$ cat src/rtl/nios_upc_nios2_qsys_0_oci_trace_pkg.sv
// Shared constants for the OCI debug-trace path: frame tags, atom codes,
// address-event kinds and the frame/buffer widths.
package nios_upc_nios2_qsys_0_oci_trace_pkg;

  localparam int unsigned FRAME_W   = 36;
  localparam int unsigned DCT_BUF_W = 30;
  localparam int unsigned TAG_W     = 2;

  // Frame tags carried in tr_data[35:34]
  localparam logic [1:0] TAG_DCT  = 2'b01;
  localparam logic [1:0] TAG_ADDR = 2'b10;
  localparam logic [1:0] TAG_OVF  = 2'b11;

  // Direct-branch atom codes; 00 and 11 carry no information
  localparam logic [1:0] ATOM_TAKEN     = 2'b01;
  localparam logic [1:0] ATOM_NOT_TAKEN = 2'b10;

  // Address-event kinds
  localparam logic [1:0] ADDR_INDIRECT  = 2'b00;
  localparam logic [1:0] ADDR_EXCEPTION = 2'b01;
  localparam logic [1:0] ADDR_SYNC      = 2'b10;

  function automatic logic atom_is_valid(input logic [1:0] a);
    return (a == ATOM_TAKEN) || (a == ATOM_NOT_TAKEN);
  endfunction

endpackage

$ cat src/rtl/nios_upc_nios2_qsys_0_oci_dct_pack.sv
// DCT atom packer: shifts 2-bit atoms into the buffer (oldest atom in the
// upper bits), counts them and flags a full buffer.
// Ports: clk, reset (async, active-high), push/atom (append one atom),
// clear (frame loaded this cycle), dct_buffer, dct_count, full.
module nios_upc_nios2_qsys_0_oci_dct_pack #(
  parameter int unsigned DCT_DEPTH = 15,
  parameter int unsigned CNT_W     = 4
) (
  input  logic                   clk,
  input  logic                   reset,
  input  logic                   push,
  input  logic [1:0]             atom,
  input  logic                   clear,
  output logic [2*DCT_DEPTH-1:0] dct_buffer,
  output logic [CNT_W-1:0]       dct_count,
  output logic                   full
);

  localparam int unsigned BUF_W = 2 * DCT_DEPTH;

  logic [BUF_W-1:0] buf_next;
  logic [CNT_W-1:0] cnt_next;

  // A push in the same cycle as a clear starts the next frame with that atom
  always_comb begin
    buf_next = dct_buffer;
    cnt_next = dct_count;
    if (clear) begin
      buf_next = push ? BUF_W'(atom) : '0;
      cnt_next = push ? CNT_W'(1) : '0;
    end else if (push) begin
      buf_next = {dct_buffer[BUF_W-3:0], atom};
      cnt_next = dct_count + CNT_W'(1);
    end
  end

  always_ff @(posedge clk or posedge reset) begin
    if (reset) begin
      dct_buffer <= '0;
      dct_count  <= '0;
      full       <= 1'b0;
    end else begin
      dct_buffer <= buf_next;
      dct_count  <= cnt_next;
      full       <= (cnt_next == CNT_W'(DCT_DEPTH));
    end
  end

endmodule

$ cat src/rtl/nios_upc_nios2_qsys_0_oci_dct_sched.sv
// Trace-frame scheduler: packs branch atoms into DCT frames, holds one
// pending address event, counts dropped events and multiplexes DCT,
// address and overflow frames onto one registered valid/ready output.
// Ports: clk, reset (async, active-high), trace_enable, atom_valid/atom,
// addr_valid/addr_kind/addr, tr_valid/tr_data/tr_ready, dct_buffer,
// dct_count, overflow.
module nios_upc_nios2_qsys_0_oci_dct_sched
  import nios_upc_nios2_qsys_0_oci_trace_pkg::*;
#(
  parameter int unsigned DCT_DEPTH = 15,
  parameter int unsigned DROP_W    = 16
) (
  input  logic                   clk,
  input  logic                   reset,
  input  logic                   trace_enable,
  input  logic                   atom_valid,
  input  logic [1:0]             atom,
  input  logic                   addr_valid,
  input  logic [1:0]             addr_kind,
  input  logic [31:0]            addr,
  output logic                   tr_valid,
  output logic [FRAME_W-1:0]     tr_data,
  input  logic                   tr_ready,
  output logic [2*DCT_DEPTH-1:0] dct_buffer,
  output logic [3:0]             dct_count,
  output logic                   overflow
);

  localparam int unsigned CNT_W = 4;

  logic              full;
  logic              addr_pend;
  logic [1:0]        pend_kind;
  logic [31:0]       pend_addr;
  logic              flush_req;
  logic [DROP_W-1:0] drop_cnt;

  logic              slot_free, atom_ok, addr_ok, stall;
  logic              drop_atom, drop_addr, push, capture;
  logic              dct_want, ovf_load, dct_load, addr_load;
  logic              cnt_after_nz;
  logic [DROP_W:0]   drop_sum;
  logic [DROP_W-1:0] drop_next;
  logic [FRAME_W-1:0] ovf_frame;

  always_comb begin
    slot_free = !tr_valid || tr_ready;
    dct_want  = full || (flush_req && (dct_count != '0));
    ovf_load  = slot_free && (drop_cnt != '0);
    dct_load  = slot_free && !ovf_load && dct_want;
    // Address waits until any DCT frame it must follow has loaded
    addr_load = slot_free && !ovf_load && !dct_want && addr_pend && !flush_req;

    atom_ok   = trace_enable && atom_valid && atom_is_valid(atom);
    addr_ok   = trace_enable && addr_valid;
    // The atom arriving with the flushing DCT load belongs after the address
    stall     = flush_req && !dct_load;
    drop_atom = atom_ok && (stall || (full && !dct_load));
    push      = atom_ok && !drop_atom;
    drop_addr = addr_ok && addr_pend;
    capture   = addr_ok && !addr_pend;

    // Count once this cycle's atom is in, so a same-cycle atom precedes the address
    cnt_after_nz = dct_load ? push : ((dct_count != '0) || push);

    drop_sum  = {1'b0, (ovf_load ? '0 : drop_cnt)}
              + (DROP_W+1)'(drop_atom) + (DROP_W+1)'(drop_addr);
    drop_next = drop_sum[DROP_W] ? '1 : drop_sum[DROP_W-1:0];

    ovf_frame = '0;
    ovf_frame[FRAME_W-1 -: TAG_W] = TAG_OVF;
    ovf_frame[DROP_W-1:0] = drop_cnt;
  end

  nios_upc_nios2_qsys_0_oci_dct_pack #(
    .DCT_DEPTH (DCT_DEPTH),
    .CNT_W     (CNT_W)
  ) u_pack (
    .clk        (clk),
    .reset      (reset),
    .push       (push),
    .atom       (atom),
    .clear      (dct_load),
    .dct_buffer (dct_buffer),
    .dct_count  (dct_count),
    .full       (full)
  );

  // Pending address entry, flush request and drop counter
  always_ff @(posedge clk or posedge reset) begin
    if (reset) begin
      addr_pend <= 1'b0;
      pend_kind <= '0;
      pend_addr <= '0;
      flush_req <= 1'b0;
      drop_cnt  <= '0;
      overflow  <= 1'b0;
    end else begin
      if (capture) begin
        addr_pend <= 1'b1;
        pend_kind <= addr_kind;
        pend_addr <= addr;
        flush_req <= cnt_after_nz;
      end else begin
        if (addr_load) addr_pend <= 1'b0;
        if (dct_load)  flush_req <= 1'b0;
      end
      drop_cnt <= drop_next;
      overflow <= (drop_next != '0);
    end
  end

  // Output register: load by priority overflow > DCT > address
  always_ff @(posedge clk or posedge reset) begin
    if (reset) begin
      tr_valid <= 1'b0;
      tr_data  <= '0;
    end else if (slot_free) begin
      if (ovf_load) begin
        tr_valid <= 1'b1;
        tr_data  <= ovf_frame;
      end else if (dct_load) begin
        tr_valid <= 1'b1;
        tr_data  <= FRAME_W'({TAG_DCT, dct_count, dct_buffer});
      end else if (addr_load) begin
        tr_valid <= 1'b1;
        tr_data  <= FRAME_W'({TAG_ADDR, pend_kind, pend_addr});
      end else begin
        tr_valid <= 1'b0;
      end
    end
  end

endmodule

$ cat config.mk
export PLATFORM = asap7
export DESIGN_NAME = nios_upc_nios2_qsys_0_oci_dct_sched
export DESIGN_NICKNAME = d
export VERILOG_FILES = /design/src/rtl/nios_upc_nios2_qsys_0_oci_trace_pkg.sv /design/src/rtl/nios_upc_nios2_qsys_0_oci_dct_pack.sv /design/src/rtl/nios_upc_nios2_qsys_0_oci_dct_sched.sv
export SDC_FILE = /design/constraint.sdc
export NUM_CORES = 1
export LEC_CHECK = 0
export BUFFER_PORTS_ARGS = -buffer_cell BUFx2_ASAP7_75t_R
export CAP_MARGIN = 40
export CORE_MARGIN = 1.2
export CORE_UTILIZATION = 30
export CORNER = TC
export CTS_BUF_LIST = BUFx8_ASAP7_75t_R
export CTS_CLUSTER_DIAMETER = 15
export DETAILED_ROUTE_END_ITERATION = 6
export PLACE_DENSITY = 0.5
export SETUP_SLACK_MARGIN = 10.0
export SYNTH_ARGS = -nofsm -noshare
export SYNTH_HDL_FRONTEND = slang
export SYNTH_SLANG_ARGS = --single-unit
$ cat constraint.sdc
# times in ps, capacitances in fF
create_clock -name clk -period 1140 [get_ports clk]
set_clock_uncertainty 10 [all_clocks]
set_input_delay 114 -clock clk [delete_from_list [all_inputs] [get_ports clk]]
set_output_delay 114 -clock clk [all_outputs]
set_load 2 [all_outputs]
$ cat asap7_excerpts/config.mk
# From asap7/config.mk (excerpt)
# A value set with ?= is a default, which the design's own settings replace.
export DONT_USE_CELLS          = *x1p*_ASAP7* *xp*_ASAP7*
export DONT_USE_CELLS          += SDF* ICG*
export IO_PLACER_H             ?= M4
export IO_PLACER_V             ?= M5
export PLACE_DENSITY ?= 0.60
export MIN_ROUTING_LAYER       ?= M2
export MIN_CLK_ROUTING_LAYER   ?= M4
export MAX_ROUTING_LAYER       ?= M7
$ cat asap7_excerpts/tech.lef
# From asap7/lef/asap7_tech_1x_201209.lef (excerpt)
LAYER M2
  TYPE ROUTING ;
  DIRECTION HORIZONTAL ;
  WIDTH 0.018 ;
  PITCH 0.045 0.036 ;
END M2
LAYER M3
  TYPE ROUTING ;
  DIRECTION VERTICAL ;
  PITCH 0.036 ;
  WIDTH 0.018 ;
END M3
LAYER M4
  TYPE ROUTING ;
  DIRECTION HORIZONTAL ;
  PITCH 0.048 ;
  WIDTH 0.024 ;
END M4
LAYER M5
  TYPE ROUTING ;
  DIRECTION VERTICAL ;
  PITCH 0.048 ;
  WIDTH 0.024 ;
END M5
LAYER M6
  TYPE ROUTING ;
  DIRECTION HORIZONTAL ;
  PITCH 0.064 ;
  WIDTH 0.032 ;
END M6
LAYER M7
  TYPE ROUTING ;
  DIRECTION VERTICAL ;
  PITCH 0.064 ;
  WIDTH 0.032 ;
  TYPE ROUTING ;
  DIRECTION VERTICAL ;
END M7
# From asap7/lef/asap7sc7p5t_28_R_1x_220121a.lef (excerpt)
SITE asap7sc7p5t
  CLASS CORE ;
  SIZE 0.054 BY 0.270 ;
END asap7sc7p5t
$ cat asap7_excerpts/setRC.tcl
# From asap7/setRC.tcl (excerpt)
# Resistance in kohm and capacitance in fF, per um of wire. Final timing uses extracted values instead.
set_layer_rc -layer M2 -resistance 4.62311E-02 -capacitance 1.84542E-01
set_layer_rc -layer M3 -resistance 3.63251E-02 -capacitance 1.53955E-01
set_layer_rc -layer M4 -resistance 2.03083E-02 -capacitance 1.89434E-01
set_layer_rc -layer M5 -resistance 1.93005E-02 -capacitance 1.71593E-01
set_layer_rc -layer M6 -resistance 1.18619E-02 -capacitance 1.76146E-01
set_layer_rc -layer M7 -resistance 1.25311E-02 -capacitance 1.47030E-01
set_wire_rc -signal -resistance 3.23151E-02 -capacitance 1.73323E-01
set_wire_rc -clock -resistance 5.13971E-02 -capacitance 1.44549E-01
$ cat asap7_excerpts/cells.lib
/* An excerpt, not the whole library; the values are those that the flow read. It holds, for a
   selection of cell families, the type with the most instances after synthesis of run 1. It also
   covers part of the worst setup path after layout of run 1. Delay tables are given for some arcs
   of that path. The other tables are samples, cut to their first index points. All files have the
   units and conditions of the first. Other cells, attributes and tables are omitted. */
/* asap7/lib/NLDM/asap7sc7p5t_AO_RVT_TT_nldm_211120.lib.gz */
library (asap7sc7p5t_AO_RVT_TT_nldm_211120) {
  delay_model : table_lookup;
  capacitive_load_unit (1,ff);
  leakage_power_unit : "1pW";
  time_unit : "1ps";
  voltage_unit : "1V";
  nom_temperature : 25;
  nom_voltage : 0.7;
  operating_conditions (PVT_0P7V_25C) {
    process : 1;
    temperature : 25;
    voltage : 0.7;
  }
  cell (AO21x1_ASAP7_75t_R) {
    area : 0.08748;
    leakage_power () {
      value : 121.333;
    }
    pin (Y) {
      direction : output;
      function : "(A1 * A2) + (B)";
    }
    pin (A1) {
      direction : input;
      capacitance : 0.556025;
      rise_capacitance : 0.556025;
      fall_capacitance : 0.547479;
    }
    pin (A2) {
      direction : input;
      capacitance : 0.57002;
      rise_capacitance : 0.57002;
      fall_capacitance : 0.56961;
    }
    pin (B) {
      direction : input;
      capacitance : 0.570737;
      rise_capacitance : 0.56451;
      fall_capacitance : 0.570737;
    }
  }
}
/* asap7/lib/NLDM/asap7sc7p5t_INVBUF_RVT_TT_nldm_220122.lib.gz */
library (asap7sc7p5t_INVBUF_RVT_TT_nldm_211120) {
  cell (BUFx2_ASAP7_75t_R) {
    area : 0.0729;
    leakage_power () {
      value : 136.426;
    }
    pin (Y) {
      direction : output;
      function : "A";
    }
    pin (A) {
      direction : input;
      capacitance : 0.534279;
      rise_capacitance : 0.534279;
      fall_capacitance : 0.53423;
    }
  }
  cell (INVx1_ASAP7_75t_R) {
    area : 0.04374;
    leakage_power () {
      value : 51.1588;
    }
    pin (Y) {
      direction : output;
      function : "!A";
    }
    pin (A) {
      direction : input;
      capacitance : 0.619928;
      rise_capacitance : 0.619928;
      fall_capacitance : 0.619647;
    }
  }
}
/* asap7/lib/NLDM/asap7sc7p5t_OA_RVT_TT_nldm_211120.lib.gz */
library (asap7sc7p5t_OA_RVT_TT_nldm_211120) {
  cell (OA21x2_ASAP7_75t_R) {
    area : 0.10206;
    leakage_power () {
      value : 177.822;
    }
    pin (Y) {
      direction : output;
      function : "(A1 * B) + (A2 * B)";
    }
    pin (A1) {
      direction : input;
      capacitance : 0.554684;
      rise_capacitance : 0.547145;
      fall_capacitance : 0.554684;
    }
    pin (A2) {
      direction : input;
      capacitance : 0.584891;
      rise_capacitance : 0.583924;
      fall_capacitance : 0.584891;
    }
    pin (B) {
      direction : input;
      capacitance : 0.572654;
      rise_capacitance : 0.572654;
      fall_capacitance : 0.565111;
    }
  }
}
/* asap7/lib/NLDM/asap7sc7p5t_SEQ_RVT_TT_nldm_220123.lib */
library (asap7sc7p5t_SEQ_RVT_TT_nldm_220123) {
  power_lut_template (passive_power_template_7x1) {
    variable_1 : input_transition_time;
  }
  cell (DFFASRHQNx1_ASAP7_75t_R) {
    area : 0.37908;
    leakage_power () {
      value : 288.555;
    }
    pin (QN) {
      direction : output;
      function : "IQN";
    }
    pin (CLK) {
      direction : input;
      capacitance : 0.462899;
      rise_capacitance : 0.462899;
      fall_capacitance : 0.461096;
      internal_power () {
        when : "(!D * !RESETN * !SETN * !QN)";
        rise_power (passive_power_template_7x1) {
          index_1 ("5, 10, 20");
          values ( \
            "0.267014, 0.264108, 0.259228" \
          );
        }
      }
    }
    pin (D) {
      direction : input;
      capacitance : 0.561679;
      rise_capacitance : 0.561679;
      fall_capacitance : 0.558755;
    }
    pin (RESETN) {
      direction : input;
      capacitance : 0.73979;
      rise_capacitance : 0.73979;
      fall_capacitance : 0.737324;
    }
    pin (SETN) {
      direction : input;
      capacitance : 1.07945;
      rise_capacitance : 1.07724;
      fall_capacitance : 1.07945;
    }
    ff (IQN,IQNN) {
      clear : "!SETN";
      clocked_on : "CLK";
      next_state : "!D";
      preset : "!RESETN";
    }
  }
}
/* asap7/lib/NLDM/asap7sc7p5t_SIMPLE_RVT_TT_nldm_211120.lib.gz */
library (asap7sc7p5t_SIMPLE_RVT_TT_nldm_211120) {
  lu_table_template (delay_template_7x7_x1) {
    variable_1 : input_net_transition;
    variable_2 : total_output_net_capacitance;
  }
  cell (AND4x1_ASAP7_75t_R) {
    area : 0.10206;
    pin (Y) {
      direction : output;
      function : "(A * B * C * D)";
      timing () {
        related_pin : "D";
        timing_sense : positive_unate;
        timing_type : combinational;
        cell_rise (delay_template_7x7_x1) {
          index_1 ("5, 10, 20, 40, 80, 160, 320");
          index_2 ("0.72, 1.44, 2.88, 5.76, 11.52, 23.04, 46.08");
          values ( \
            "29.5886, 33.749, 40.7354, 53.0173, 76.1411, 121.677, 212.504", \
            "30.4969, 34.6569, 41.6379, 53.9234, 77.0467, 122.586, 213.414", \
            "32.0554, 36.2086, 43.1849, 55.4628, 78.6047, 124.145, 214.974", \
            "34.6562, 38.8643, 45.865, 58.1706, 81.3226, 126.866, 217.701", \
            "38.5655, 42.8539, 50.0161, 62.5208, 85.8363, 131.424, 222.226", \
            "44.3207, 48.7929, 56.1568, 68.806, 92.2608, 138.17, 229.015", \
            "52.2976, 57.1565, 64.9363, 77.9742, 101.703, 147.589, 238.849" \
          );
        }
      }
    }
    pin (A) {
      direction : input;
      capacitance : 0.59462;
      rise_capacitance : 0.593463;
      fall_capacitance : 0.59462;
    }
    pin (B) {
      direction : input;
      capacitance : 0.552521;
      rise_capacitance : 0.552521;
      fall_capacitance : 0.541169;
    }
    pin (C) {
      direction : input;
      capacitance : 0.549304;
      rise_capacitance : 0.549304;
      fall_capacitance : 0.53609;
    }
    pin (D) {
      direction : input;
      capacitance : 0.567779;
      rise_capacitance : 0.567779;
      fall_capacitance : 0.554802;
    }
  }
  cell (NOR2x1_ASAP7_75t_R) {
    area : 0.08748;
    pin (Y) {
      direction : output;
      function : "(!A * !B)";
      timing () {
        related_pin : "B";
        timing_sense : negative_unate;
        timing_type : combinational;
        cell_rise (delay_template_7x7_x1) {
          index_1 ("5, 10, 20, 40, 80, 160, 320");
          index_2 ("0.72, 1.44, 2.88, 5.76, 11.52, 23.04, 46.08");
          values ( \
            "8.21993, 11.1629, 16.8677, 28.0452, 50.4656, 95.2178, 184.709", \
            "9.71345, 12.7294, 18.3724, 29.6078, 52.0548, 96.8005, 186.4", \
            "12.2779, 15.8252, 21.623, 32.8967, 55.2697, 99.886, 189.438", \
            "15.6756, 20.4139, 27.8606, 39.4473, 61.8779, 106.531, 195.971", \
            "19.9003, 26.358, 36.3008, 51.8688, 75.5422, 120.47, 208.914", \
            "25.2662, 33.8815, 47.4124, 68.0857, 99.8104, 147.629, 237.408", \
            "31.9081, 43.0836, 61.2083, 89.1961, 132.093, 195.567, 292.277" \
          );
        }
      }
    }
    pin (A) {
      direction : input;
      capacitance : 1.00136;
      rise_capacitance : 0.963743;
      fall_capacitance : 1.00136;
    }
    pin (B) {
      direction : input;
      capacitance : 1.01718;
      rise_capacitance : 1.01718;
      fall_capacitance : 1.01471;
    }
  }
  cell (OR2x6_ASAP7_75t_R) {
    area : 0.17496;
    pin (Y) {
      direction : output;
      function : "(A) + (B)";
      timing () {
        related_pin : "A";
        timing_sense : positive_unate;
        timing_type : combinational;
        cell_fall (delay_template_7x7_x1) {
          index_1 ("5, 10, 20, 40, 80, 160, 320");
          index_2 ("2.88, 5.76, 11.52, 23.04, 46.08, 92.16, 184.32");
          values ( \
            "25.1434, 27.985, 32.5486, 40.1013, 53.568, 79.1701, 129.806", \
            "26.7125, 29.6136, 34.1391, 41.7202, 55.1795, 80.7945, 131.432", \
            "29.6756, 32.5145, 37.0775, 44.6663, 58.1319, 83.7574, 134.376", \
            "36.1893, 39.0127, 43.5743, 51.1818, 64.6291, 90.2598, 140.875", \
            "45.9048, 48.8801, 53.6171, 61.3159, 74.9359, 100.526, 151.067", \
            "58.9686, 62.2323, 67.1847, 75.298, 89.0105, 114.691, 165.29", \
            "76.1115, 79.7713, 85.3962, 93.9634, 107.972, 133.645, 184.145" \
          );
        }
      }
    }
    pin (A) {
      direction : input;
      capacitance : 1.01676;
      rise_capacitance : 1.01676;
      fall_capacitance : 1.01614;
    }
    pin (B) {
      direction : input;
      capacitance : 1.00292;
      rise_capacitance : 0.98079;
      fall_capacitance : 1.00292;
    }
  }
}
# Word level (Yosys, flattened, before mapping)
# Cells that the tools add are included.
[totals]
ff_bits = 125
[classes]
n_mux = 19
eq_ne = 3
add_sub_neg = 3
reduce_logical = 36
[ops]
columns = ["cell", "count"]
rows = [
  ["$mux W36", 3],
  ["$mux W30", 2],
  ["$mux W16", 2],
  ["$reduce_bool A16 Y1", 2],
  ["$add A16 B1 Y17", 1],
  ["$add A17 B1 Y17", 1],
  ["$logic_and A1 B1 Y1", 16],
  ["$mux W1", 9],
  ["$mux W4", 2],
  ["$logic_not A1 Y1", 7],
  ["$reduce_bool A2 Y1", 3],
  ["$logic_or A1 B1 Y1", 5],
  ["$add A4 B1 Y4 const B", 1],
  ["$eq A4 B4 Y1 const B", 1],
  ["$reduce_bool A4 Y1", 1],
  ["$reduce_bool A3 Y1", 1],
  ["$eq A2 B1 Y1 const B", 1],
  ["$eq A2 B2 Y1 const B", 1],
  ["$mux W2", 1],
  ["$reduce_and A2 Y1", 1],
]

# Depth between registers and ports, before layout
# Gate-level depths: netlist of run 1.
[logic_depth]
depth_word = 15
depth_mapped = 16
mapped_depth_nobuf = 13

# By module
# A second synthesis of run 1 with hierarchy kept.
[hier_totals]
hier_cells = 665
hier_area_um2 = 95.470
[modules_own_cells]
columns = ["module", "instances", "seq_area_each_um2", "area_each_um2", "cells_each"]
rows = [
  ["nios_upc_nios2_qsys_0_oci_dct_sched", 1, 34.117, 71.427, 504],
  ["nios_upc_nios2_qsys_0_oci_dct_pack", 1, 13.268, 24.042, 161],
]

# Least setup slack after synthesis of run 1
# No wires, ideal clock.
[synth_timing]
kind = "in2reg"
from = "in tr_ready"
to = "reg overflow"
t_arrival_ps = 616.3
setup_time_ps = 8.7
n_path_buf = 3
required_ps = 1121.3
stages = 15
setup_slack_ps = 505.0
path_cell_list = "OR2x2 -> BUFx3 -> AND3x1 -> NAND2x1 -> BUFx2 -> AND3x1 -> FAx1 -> OR3x1 -> OR4x2 -> OR2x6 -> OR4x1 -> BUFx6f -> OA211x2 -> OR4x1 -> OR3x1"
[synth_via]
elab_chain_len = 13
word_cells_on_any_way = 15
classes_between = "2 x add/sub; 2 x mux; 11 x reduce/logical"
[synth_rtl]
columns = ["item", "line", "rtl"]
rows = [
  ["from (decl)", "nios_upc_nios2_qsys_0_oci_dct_sched.sv:23", "input logic tr_ready,"],
  ["$logic_or A1 B1 Y1 (*)", "nios_upc_nios2_qsys_0_oci_dct_sched.sv:47", "slot_free = !tr_valid || tr_ready;"],
  ["$logic_and A1 B1 Y1", "nios_upc_nios2_qsys_0_oci_dct_sched.sv:49", "ovf_load = slot_free && (drop_cnt != '0);"],
  ["$logic_not A1 Y1", "nios_upc_nios2_qsys_0_oci_dct_sched.sv:50", "dct_load = slot_free && !ovf_load && dct_want;"],
  ["$logic_and A1 B1 Y1 (2 in a row)", "nios_upc_nios2_qsys_0_oci_dct_sched.sv:50", ""],
  ["$logic_not A1 Y1", "nios_upc_nios2_qsys_0_oci_dct_sched.sv:57, nios_upc_nios2_qsys_0_oci_dct_sched.sv:58", ""],
  ["$logic_and A1 B1 Y1, on equally long branches", "nios_upc_nios2_qsys_0_oci_dct_sched.sv:57, nios_upc_nios2_qsys_0_oci_dct_sched.sv:58", ""],
  ["$logic_or A1 B1 Y1", "nios_upc_nios2_qsys_0_oci_dct_sched.sv:58", "drop_atom = atom_ok && (stall || (full && !dct_load));"],
  ["$logic_and A1 B1 Y1", "nios_upc_nios2_qsys_0_oci_dct_sched.sv:58", ""],
  ["$add A16 B1 Y17 (*)", "nios_upc_nios2_qsys_0_oci_dct_sched.sv:67", "+ (DROP_W+1)'(drop_atom) + (DROP_W+1)'(drop_addr);"],
  ["$add A17 B1 Y17 (*)", "nios_upc_nios2_qsys_0_oci_dct_sched.sv:67", ""],
  ["$mux W16 (*)", "nios_upc_nios2_qsys_0_oci_dct_sched.sv:68", "drop_next = drop_sum[DROP_W] ? '1 : drop_sum[DROP_W-1:0];"],
  ["$reduce_bool A16 Y1 (*)", "nios_upc_nios2_qsys_0_oci_dct_sched.sv:109", "overflow <= (drop_next != '0);"],
  ["to (signal assigned)", "nios_upc_nios2_qsys_0_oci_dct_sched.sv:109", ""],
  ["to (decl)", "nios_upc_nios2_qsys_0_oci_dct_sched.sv:26", "output logic overflow"],
]
# Mark *: on every way between the ends. The rest lies on a longest branch, timed or not.
# A chain may end at the register's enable or synchronous reset.

# Worst setup path after layout of run 1
[layout_timing]
from = "reg drop_cnt[6]"
to = "reg overflow"
[layout_via]
elab_chain_len = 13
word_cells_on_any_way = 15
classes_between = "2 x add/sub; 2 x mux; 11 x reduce/logical"
[layout_rtl]
columns = ["item", "line", "rtl"]
rows = [
  ["from (decl)", "nios_upc_nios2_qsys_0_oci_dct_sched.sv:36", "logic [DROP_W-1:0] drop_cnt;"],
  ["from (signal assigned)", "nios_upc_nios2_qsys_0_oci_dct_sched.sv:108", "drop_cnt <= drop_next;"],
  ["$reduce_bool A16 Y1", "nios_upc_nios2_qsys_0_oci_dct_sched.sv:49", ""],
  ["$logic_and A1 B1 Y1", "nios_upc_nios2_qsys_0_oci_dct_sched.sv:49", ""],
  ["$logic_not A1 Y1", "nios_upc_nios2_qsys_0_oci_dct_sched.sv:50", ""],
  ["$logic_and A1 B1 Y1 (2 in a row)", "nios_upc_nios2_qsys_0_oci_dct_sched.sv:50", ""],
  ["$logic_not A1 Y1", "nios_upc_nios2_qsys_0_oci_dct_sched.sv:57, nios_upc_nios2_qsys_0_oci_dct_sched.sv:58", ""],
  ["$logic_and A1 B1 Y1, on equally long branches", "nios_upc_nios2_qsys_0_oci_dct_sched.sv:57, nios_upc_nios2_qsys_0_oci_dct_sched.sv:58", ""],
  ["$logic_or A1 B1 Y1", "nios_upc_nios2_qsys_0_oci_dct_sched.sv:58", ""],
  ["$logic_and A1 B1 Y1", "nios_upc_nios2_qsys_0_oci_dct_sched.sv:58", ""],
  ["$add A16 B1 Y17 (*)", "nios_upc_nios2_qsys_0_oci_dct_sched.sv:67", ""],
  ["$add A17 B1 Y17 (*)", "nios_upc_nios2_qsys_0_oci_dct_sched.sv:67", ""],
  ["$mux W16 (*)", "nios_upc_nios2_qsys_0_oci_dct_sched.sv:68", ""],
  ["$reduce_bool A16 Y1 (*)", "nios_upc_nios2_qsys_0_oci_dct_sched.sv:109", ""],
]
# Marks and branches as above.

# Use of the excerpt's cells after synthesis of run 1
[synth_cell_usage]
columns = ["cell", "count", "area_um2"]
rows = [
  ["DFFASRHQNx1", 125, 47.385],
  ["INVx1", 102, 4.461],
  ["OA21x2", 72, 7.348],
  ["BUFx2", 50, 3.645],
  ["AO21x1", 46, 4.024],
  ["AND4x1", 8, 0.816],
  ["NOR2x1", 8, 0.700],
  ["OR2x6", 1, 0.175],
  ["types not in the excerpt (24)", 249, 26.011],
  ["all cells", 661, 94.566],
]

# Slew, load and delay along the final worst setup path of run 1
# Loads are pin plus wire capacitance. Wire resistance can move a delay away from a plain table lookup.
[layout_launch]
kind = "reg2reg"
launch_clk_at_ps = 63.0
[layout_path_arcs]
columns = ["cell", "arc", "edges", "wire_delay_in_ps", "in_slew_ps", "load_cap_fF", "arc_delay_ps"]
rows = [
  ["DFFASRHQNx1", "CLK to QN", "rise to rise", 0.0, 16.0, 6.56, 85.8],
  ["AND4x1", "A to Y", "rise to rise", 1.1, 72.1, 0.64, 40.6],
  ["AND4x1", "D to Y", "rise to rise", 0.0, 14.8, 2.79, 41.8],
  ["AOI21x1", "A1 to Y", "rise to fall", 0.4, 34.1, 9.93, 43.0],
  ["NOR2x1", "B to Y", "fall to rise", 1.5, 71.3, 1.54, 25.7],
  ["FAx1", "CI to CON", "rise to fall", 0.1, 31.8, 5.16, 48.5],
  ["OR3x1", "C to Y", "fall to fall", 0.6, 80.4, 3.04, 50.6],
  ["OR4x2", "D to Y", "fall to fall", 0.2, 29.0, 5.39, 60.7],
  ["OR2x6", "A to Y", "fall to fall", 0.6, 32.7, 5.15, 35.9],
  ["OR4x1", "C to Y", "fall to fall", 0.4, 14.6, 6.42, 61.5],
  ["OA211x2", "B to Y", "fall to fall", 0.3, 54.9, 1.27, 52.4],
  ["OR4x1", "C to Y", "fall to fall", 0.1, 16.5, 0.63, 37.8],
  ["OR3x1", "C to Y", "fall to fall", 0.0, 14.6, 0.76, 30.2],
]
[layout_capture]
t_arrival_ps = 683.0
required_ps = 1187.6
setup_slack_ps = 504.6

==> results of run 1 <==
-- cell type report --
class | instances | area, um2 | share of cell area (%)
Sequential cell | 125 | 47.4 | 41.6
Tie cell | 125 | 5.47 | 4.80
Tap cell | 130 | 3.79 | 3.33
Multi-Input combinational cell | 380 | 38.7 | 34.0
Inverter | 102 | 4.49 | 3.94
Timing Repair Buffer | 121 | 9.75 | 8.57
Clock buffer | 18 | 3.15 | 2.77
Clock inverter | 14 | 1.15 | 1.01
-- registers in the layout (all words and copies together), names as in the netlist --
signal	count
tr_data	36
pend_kind	2
u_pack.dct_count	4
u_pack.dct_buffer	30
u_pack.full	1
overflow	1
flush_req	1
pend_addr	32
tr_valid	1
addr_pend	1
drop_cnt	16
-- through the flow --
stage	worst slack (ps)	util [%]	cell area [um2]	hold WS (ps)	total power (W)
after floorplan	505	-	100	45.2	0.000468
after CTS	506	36.6	114	46.8	0.000637
after global placement	466	34.9	108	47.1	0.000520
final	505	36.6	114	46.9	0.000630
after global routing	483	36.6	114	46.8	0.000659
after detailed placement	499	35.2	110	47.2	0.000521
-- cell families after synthesis --
logic type / Yosys count
flops: 125
buf+inv: 155
simple gates: 168
fa+ha+maj: 1
xor+xnor: 7
other cells: 1
compound gates: 204
-- cell usage in the layout (no fill, tap or decap), types with 4 or more instances in the layout --
cell type / synthesis / final
AND2x2: 42 / 42
AND3x1: 12 / 12
AND4x1: 8 / 8
AO21x1: 46 / 46
AO32x1: 28 / 28
AOI21x1: 5 / 5
AOI22x1: 16 / 16
BUFx2: 50 / 113
BUFx3: 1 / 5
BUFx8: 0 / 18
DFFASRHQNx1: 125 / 125
INVx1: 102 / 101
INVx3: 0 / 4
INVx4: 0 / 5
NAND2x1: 25 / 25
NOR2x1: 8 / 8
OA211x2: 20 / 20
OA21x2: 72 / 72
OAI21x1: 11 / 11
OR2x2: 29 / 29
OR3x1: 30 / 30
OR4x1: 6 / 6
TIEHIx1: 1 / 125
XNOR2x2: 4 / 4
-- how the worst min path moves through the flow --
stage	from	endpoint	slack (ps)	cells past startpoint
floorplan	tr_data[0]	tr_data[0]	45	1
global placement	tr_data[3]	tr_data[3]	47	1
detailed placement	tr_data[3]	tr_data[3]	47	1
CTS	tr_data[3]	tr_data[3]	47	1
global route	reset	tr_data[16]	47	2
finish	tr_data[3]	tr_data[3]	47	1
-- per-layer routing --
layer / vias up / part of all wire [%]
M7: - / 0
M6: 0 / 0
M5: 0 / 3.4
M4: 92 / 8.5
M3: 352 / 46
M2: 3819 / 42
M1: 2522 / -
-- where the power goes --
part | internal (W) | switching [W]
Combinational | 0.000159 | 0.000165
Clock | 0.0000586 | 0.0000565
Sequential | 0.000167 | 0.0000242
Total | 0.000384 | 0.000246
==> flow_metrics.tcl, run 1 <==
set metrics [dict create \
    start_util_pct 30.4 \
    antenna_cells 0 \
    synth_compound_area_share_pct 23.3 \
    die_w_um 20.2 \
    synth_area_per_cell_um2 0.143 \
    gp_congestion 0.544 \
    grt_pass1_wl_um 3650 \
    finalCritPeriodShare_pct 55.7 \
    cp-startpoint "drop_cnt[6]" \
    clkTransAtPathRegs_ps 17 \
    synth_common_cells "DFFASRHQNx1, INVx1, OA21x2" \
    yosys_warnings 1 \
    grt-busiest-layer "M2" \
    slowest_delay_ps 86 \
    layout.cells.non_filler 1015 \
    timing.rr.end "overflow" \
    wl_m4_um 200 \
    cts_setup_buffers 0 \
    grt_pass1_vias 6456 \
    yosysSeqAreaShare_pct 50.1 \
    cts_buffers 17 \
    num-fill-cells 1622 \
    htreeDepth 4 \
    initialDrtViolationCount 205 \
    overflow 0 \
    hold_viol 0 \
    synth_fa_ha_area_share_pct 0.216 \
    worstSetupEndpointType "flop" \
    gr-usage-m4_pct 2.82 \
    m3_length_um 1090 \
    fp.dieArea_um2 406 \
    drt-pass1-iter-count 4 \
    max_cap_viol_count 0 \
    critPathKind "reg -> reg" \
    synth_top_area_cell "DFFASRHQNx1" \
    grtUsageTotal_pct 7.15 \
    grt_util_m3_pct 13.6 \
    tritoncts "done" \
    period_needed_ps 635 \
    area_delta_synth_final_pct 20.4 \
    synth_xor_xnor_area_share_pct 1.19 \
    slowest_stage "DFFASRHQNx1" \
    pin_count 114 \
    core_area_um2 311 \
    critPathLaunchType "flop" \
    power_density_nw_per_um2 5540 \
    synth-main-ff-cell "DFFASRHQNx1" \
    synth_simple_gate_area_share_pct 16.2 \
    synth_seq_cells 125 \
    wl_per_cell_um 2.32 \
    cts.sinks 125 \
    yosysMostFrequentCell "DFFASRHQNx1" \
    crit_path_max_fanout 12 \
    synthCells 661 \
    async_flop_share_pct 100 \
    synth_comb_area_leader "compound AO/OA/AOI/OAI gates" \
    viasPerCell 6.68 \
    synth_cell_types 32 \
    slew_viol_final 0 \
    cp_top_family "simple AND/OR/NAND/NOR gates" \
    outcome "finished clean" \
    finalSetupViolations 0 \
    num_vias 6785 \
    rsz0062_at_grt "no" \
    critical_path_depth 12 \
    hold_path.class "reg -> reg" \
    path_cells "AND4x1 -> AND4x1 -> AOI21x1 -> NOR2x1 -> FAx1 -> OR3x1 -> OR4x2 -> OR2x6 -> OR4x1 -> OA211x2 -> OR4x1 -> OR3x1" \
    worst-path-buf-inv 0 \
    r2r-start "drop_cnt[6]" \
    cts_root_buf "BUFx8" \
    wl_m2_um 980 \
    cp_data_required_time_ps 1188 \
    drc 0 \
    fmax_ghz 1.57 \
    regToRegSetupSlack_ps 505 \
    m2_usage_pct 16.5 \
    post_cts_resized 0 \
    reg2reg_depth 12 \
    dp_cells 983 \
    max_slew_margin_pct 28.6 \
    fin_nets 915 \
    row_count 65 \
    portBuffers 113 \
    critical_path.endpoint "overflow" \
    synthTopCellsByArea "DFFASRHQNx1, OA21x2, INVx1" \
    cts_buffer_depth 2 \
    setup_tns_ps 0 \
    syn_area_um2 94.6 \
    synth_top_area_share_pct 50.1 \
    die_h_um 20.2 \
    arrival_ps 683 \
    ir_drop_v 0.00129 \
    clk_latency_ps 64 \
    drive_gt1_share_pct 37.1 \
    power.static_leakage_nw 82.3 \
    tightestPinTransition_ps 228 \
    drtAntennaViolNets 0 \
    grt_max_degree 45 \
    ctsHoldBuffers 0 \
    place_hpwl_um 1680 \
    drt_wl_total_um 2360 \
]
(Power assumes the default switching activity.)
==> inputs of run 2 (changes only) <==
--- a/config.mk
+++ b/config.mk
@@ -13,7 +13,7 @@
 export CTS_BUF_LIST = BUFx8_ASAP7_75t_R
 export CTS_CLUSTER_DIAMETER = 15
 export DETAILED_ROUTE_END_ITERATION = 6
-export PLACE_DENSITY = 0.5
+export PLACE_DENSITY = 0.52
 export SETUP_SLACK_MARGIN = 10.0
 export SYNTH_ARGS = -nofsm -noshare
 export SYNTH_HDL_FRONTEND = slang
==> constraint.sdc (replaced) <==
# times in ps, capacitances in fF
create_clock -name clk -period 570 [get_ports clk]
set_clock_uncertainty 10 [all_clocks]
set_input_delay 57 -clock clk [delete_from_list [all_inputs] [get_ports clk]]
set_output_delay 57 -clock clk [all_outputs]
set_load 2 [all_outputs]
==> run 2 against run 1 <==
  * First-iteration DRC count fell by 23%
  * Count of clock-buffer cells in the layout up 2
  * Setup slack got worse by 470 ps
  * Critical path depth is 2 higher
  * Sequential power increased by 98%
  * Wire length is 0.76% higher
  * Clock power increased by 99%
  * Global-route usage down 0.10 points
  * Utilization rose by 0.66 points
  * Cell count increased by 2.4%
  * Non-clock buffer count rose by 24
  * Via count increased by 4.0%
==> flow_metrics.tcl, run 2 (synthesized netlist as in run 1, its figures left out) <==
set metrics [dict create \
    htreeDepth 4 \
    whs_ps 1.41 \
    hold_viol 0 \
    slowest_stage "DFFASRHQNx1" \
    cts_root_buf "BUFx8" \
    critPathKind "reg -> reg" \
    drt_wl_total_um 2370 \
    clkTransAtPathRegs_ps 15 \
    start_util_pct 30.4 \
    cp_top_family "simple AND/OR/NAND/NOR gates" \
    gp_congestion 0.543 \
    drive_gt1_share_pct 38.9 \
    outcome "finished clean" \
    top_regs "tr_data: 36 flops, pend_addr: 32 flops, u_pack.dct_buffer: 30 flops" \
    cts.sinks 125 \
    slowest_delay_ps 72 \
    num-fill-cells 1605 \
    row_count 65 \
    cp_data_required_time_ps 607 \
    rsz0062_at_grt "no" \
    critPathLaunchType "flop" \
    wl_m2_um 1000 \
    antenna_cells 0 \
    wl_m4_um 172 \
    tritoncts "done" \
    cts_buffer_depth 2 \
    final_cell_mix "DFFASRHQNx1, TIEHIx1, BUFx2" \
    finalCritPeriodShare_pct 93.5 \
    wl_per_cell_um 2.28 \
    worstSetupEndpointType "flop" \
    core_area_um2 311 \
    fp.dieArea_um2 406 \
    arrival_ps 570 \
    drc 0 \
    num_vias 7059 \
    max_cap_viol_count 0 \
    hold_path.class "in -> async" \
    dp_cells 1000 \
    top_register "tr_data" \
    m3_length_um 1110 \
    ir_drop_v 0.00267 \
    cts_buffers 17 \
    crit_path_max_fanout 13 \
    grt_pass1_vias 6267 \
    power_density_nw_per_um2 11000 \
    finalSetupViolations 0 \
    power.static_leakage_nw 86.5 \
    path_cells "AND4x1 -> AND5x1 -> AND3x1 -> NAND2x1 -> AND3x1 -> FAx1 -> OR3x1 -> OR4x2 -> OR2x6 -> OR4x2 -> BUFx6f -> NOR3x2 -> AO21x1 -> OR3x1" \
    die_h_um 20.2 \
    worst-path-buf-inv 1 \
    grtUsageTotal_pct 7.05 \
    clk_latency_ps 64 \
    fmax_ghz 1.88 \
    area_delta_synth_final_pct 22.6 \
    grt_pass1_wl_um 3580 \
    initialDrtViolationCount 158 \
    largest_reg_flops 36 \
    die_w_um 20.2 \
    drtAntennaViolNets 0 \
    max_slew_margin_pct 42.6 \
    ctsHoldBuffers 0 \
    layout.cells.non_filler 1039 \
    fin_nets 939 \
    setup_tns_ps 0 \
    overflow 0 \
    drt-pass1-iter-count 4 \
    place_hpwl_um 1690 \
    slew_viol_final 0 \
    tightestPinTransition_ps 184 \
    grt_max_degree 54 \
    portBuffers 113 \
    period_needed_ps 533 \
    pin_count 114 \
    viasPerCell 6.79 \
]
[run 2: changes by cell type in the layout (fill, tap and decap cells not counted), sizes merged]
cell,before,now
BUF,139,165
INV,116,114
[run 2: worst paths after layout]
path                              start            end  slack, ps  cells after the start
max                        drop_cnt[11]       overflow         37                     14
min                               reset  pend_addr[16]          1                      2
max reg2reg                drop_cnt[11]       overflow         37                     14
min reg2reg                  tr_data[6]     tr_data[6]         47                      1
max in group asynchronous         reset  pend_addr[14]        392                      4
min in group clk               addr[13]  pend_addr[13]          6                      2
[run 2: where the power goes]
group / internal (W) / leakage (nW) / switching, W
clock: 0.000125 / 5.64 / 0.000104
combinational: 0.000323 / 60.3 / 0.000341
sequential: 0.000334 / 20.6 / 0.0000437
total: 0.000782 / 86.5 / 0.000488
[run 2: cell type report]
class	count	area (um2)	share of cell area [%]
sequential	125	47.4	40.9
multi-input combinational	380	38.9	33.5
timing repair buffer	145	11.6	9.98
tie	125	5.47	4.72
inverter	102	4.49	3.87
tap	130	3.79	3.27
clock buffer	20	3.50	3.02
clock inverter	12	0.846	0.730
[run 2: stage by stage]
step / worst slack [ps] / util (%) / area [um2] / power (W)
floorplan: -17.5 / - / 100 / 0.000941
global placement: 12.2 / 35.5 / 110 / 0.00105
detailed placement: 6.39 / 35.6 / 111 / 0.00105
CTS: 18.8 / 37.2 / 115 / 0.00128
global route: 19.5 / 37.3 / 116 / 0.00132
finish: 36.8 / 37.3 / 116 / 0.00127
[run 2: worst register-to-register path: stages, from the launching register on]
cell         delay (ps)
DFFASRHQNx1          72
AND4x1               29
AND5x1               28
AND3x1               22
NAND2x1              14
AND3x1               31
FAx1                 24
OR3x1                43
OR4x2                60
OR2x6                36
OR4x2                49
BUFx6f               23
NOR3x2               31
AO21x1               30
OR3x1                17
[run 2: routing by layer]
metal	track usage [%]	vias up	share of wire, %
M1	-	2569	-
M7	0	-	0
M4	2.17	96	7.2
M5	2.15	0	3.8
M3	13.3	356	47
M2	17.0	4038	42
M6	0	0	0
[run 2: what timing repair did]
action / CTS / global route
setup endpoints to repair: 1 / 1
endpoints found under the hold margin: 0 / 0
pin swaps: 0 / 1
resized for setup: 2 / 0
setup buffers: 3 / 4
==> inputs of run 3 (changes only) <==
--- a/config.mk
+++ b/config.mk
@@ -8,12 +8,13 @@
 export BUFFER_PORTS_ARGS = -buffer_cell BUFx2_ASAP7_75t_R
 export CAP_MARGIN = 40
 export CORE_MARGIN = 1.2
-export CORE_UTILIZATION = 30
+export CORE_UTILIZATION = 40
 export CORNER = TC
 export CTS_BUF_LIST = BUFx8_ASAP7_75t_R
 export CTS_CLUSTER_DIAMETER = 15
 export DETAILED_ROUTE_END_ITERATION = 6
-export PLACE_DENSITY = 0.52
+export GPL_ROUTABILITY_DRIVEN = 0
+export PLACE_DENSITY = 0.64
 export SETUP_SLACK_MARGIN = 10.0
 export SYNTH_ARGS = -nofsm -noshare
 export SYNTH_HDL_FRONTEND = slang
==> run 3 against run 2 <==
  * Sequential power barely moved
  * Critical path depth did not move
  * Utilization up 12 points
  * Critical endpoint unchanged
  * Largest power group unchanged
==> flow_metrics.tcl, run 3 (synthesized netlist as in run 1, its figures left out) <==
set metrics [dict create \
    regToRegSetupSlack_ps 27 \
    final.setup.worst_slack_ps 26.9 \
    largest_reg_flops 36 \
    cts_root_buf "BUFx8" \
    grt_max_degree 87 \
    die_h_um 17.8 \
    ir_drop_v 0.00373 \
    tightestPinTransition_ps 206 \
    top_regs "tr_data: 36 flops, pend_addr: 32 flops, u_pack.dct_buffer: 30 flops" \
    place_hpwl_um 1560 \
    final_cell_mix "DFFASRHQNx1, TIEHIx1, BUFx2" \
    num-fill-cells 1236 \
    hold_path.class "in -> async" \
    cts_buffer_depth 2 \
    core_area_um2 231 \
    clkTransAtPathRegs_ps 16 \
    whs_ps 4.58 \
    top_register "tr_data" \
    area_delta_synth_final_pct 21.5 \
    drtAntennaViolNets 0 \
    crit_path_max_fanout 13 \
    design_area_um2 115 \
    period_needed_ps 543 \
    fmax_ghz 1.84 \
    cts_buffers 17 \
    htreeDepth 4 \
    dp_cells 981 \
    grt_pass1_wl_um 3440 \
    hold_viol 0 \
    dpl_cell_area_um2 110 \
    pin_count 114 \
    initialDrtViolationCount 223 \
    drc 0 \
    outcome "finished clean" \
    row_count 56 \
    viasPerCell 6.83 \
    portBuffers 113 \
    clk_latency_ps 63 \
    timing.rr.end "overflow" \
    finalSetupViolations 0 \
    start_util_pct 40.9 \
    grt_pass1_vias 6299 \
    layout.cells.non_filler 1019 \
    drive_gt1_share_pct 38.8 \
    num_vias 6956 \
    drt_wl_total_um 2200 \
    tritoncts "done" \
    max_cap_viol_count 0 \
    power.static_leakage_nw 85.2 \
    grtUsageTotal_pct 8.44 \
    cp_data_required_time_ps 607 \
    wl_per_cell_um 2.16 \
    cts.sinks 125 \
    max_slew_margin_pct 35.6 \
    wl_m4_um 222 \
    cp-startpoint "drop_cnt[11]" \
    reg2reg_depth 14 \
    slew_viol_final 0 \
    fin_nets 937 \
    finalCritPeriodShare_pct 95.3 \
    arrival_ps 580 \
    fp.dieArea_um2 316 \
    drt-pass1-iter-count 4 \
    post-place-ws_ps 13.3 \
    overflow 0 \
    ctsHoldBuffers 0 \
    critPathKind "reg -> reg" \
    antenna_cells 0 \
    critical_path.endpoint "overflow" \
    rsz0062_at_grt "no" \
    worstSetupEndpointType "flop" \
    die_w_um 17.8 \
    power_density_nw_per_um2 11000 \
    setup_tns_ps 0 \
    critPathLaunchType "flop" \
    m3_length_um 1040 \
    r2r-start "drop_cnt[11]" \
    wl_m2_um 858 \
]
## run 3: power breakdown
| part | total, W | switching, W | internal [W] |
|---|---|---|---|
| registers | 0.000378 | 0.0000447 | 0.000334 |
| clock network | 0.000222 | 0.000110 | 0.000112 |
| logic | 0.000659 | 0.000338 | 0.000321 |
| total | 0.00126 | 0.000493 | 0.000767 |
## run 3: what timing repair did
| item | in CTS | in global routing |
|---|---|---|
| endpoints found under the hold margin | 0 | 0 |
| pin swaps | 0 | 2 |
| setup endpoints to repair | 1 | 1 |
| setup buffers | 2 | 4 |
| gates resized for setup | 1 | 1 |
## run 3: through the flow
| step | total power (W) | util [%] |
|---|---|---|
| 5_1_grt | 0.00131 | 49.7 |
| 4_1_cts | 0.00126 | 49.5 |
| 3_3_place_gp | 0.00104 | 47.5 |
| 6_report | 0.00126 | 49.7 |
| 3_5_place_dp | 0.00104 | 47.5 |
| 2_1_floorplan | 0.000941 | - |
## run 3: routing by layer
metal	GRT usage (%)	part of all wire, %	up-vias
M1	-	-	2565
M2	20.3	39	3889
M3	15.7	47	420
M4	3.24	10	82
M5	2.38	3.4	0
M6	0	0	0
M7	0	0	-
## run 3: worst max-delay path, stage by stage (launching register included)
cell and delay [ps]:
DFFASRHQNx1 75, AND4x1 29, AND5x1 28, AND3x1 22, NAND2x1 15, AND3x1 32
FAx1 24, OR3x1 43, OR4x2 59, OR2x6 35, OR4x2 55, BUFx6f 23
NOR3x2 29, AO21x1 27, OR3x1 17
## run 3: how the worst min path moves through the flow
stage | start | end | slack [ps]
after detailed placement | tr_data[2] | tr_data[2] | 48
after CTS | addr[12] | pend_addr[12] | 4
after global routing | addr[11] | pend_addr[11] | 2
final | reset | tr_data[33] | 5
after global placement | tr_data[2] | tr_data[2] | 47
after floorplan | tr_data[0] | tr_data[0] | 45
## run 3: final cells by class
| cell class | count | area, um2 | share of cell area, % |
|---|---|---|---|
| sequential | 125 | 47.4 | 41.2 |
| tie | 125 | 5.47 | 4.76 |
| multi-input combinational | 380 | 38.9 | 33.8 |
| inverter | 102 | 4.49 | 3.91 |
| clock buffer | 17 | 2.97 | 2.59 |
| clock inverter | 15 | 1.40 | 1.22 |
| tap | 112 | 3.27 | 2.84 |
| timing repair buffer | 143 | 11.0 | 9.61 |
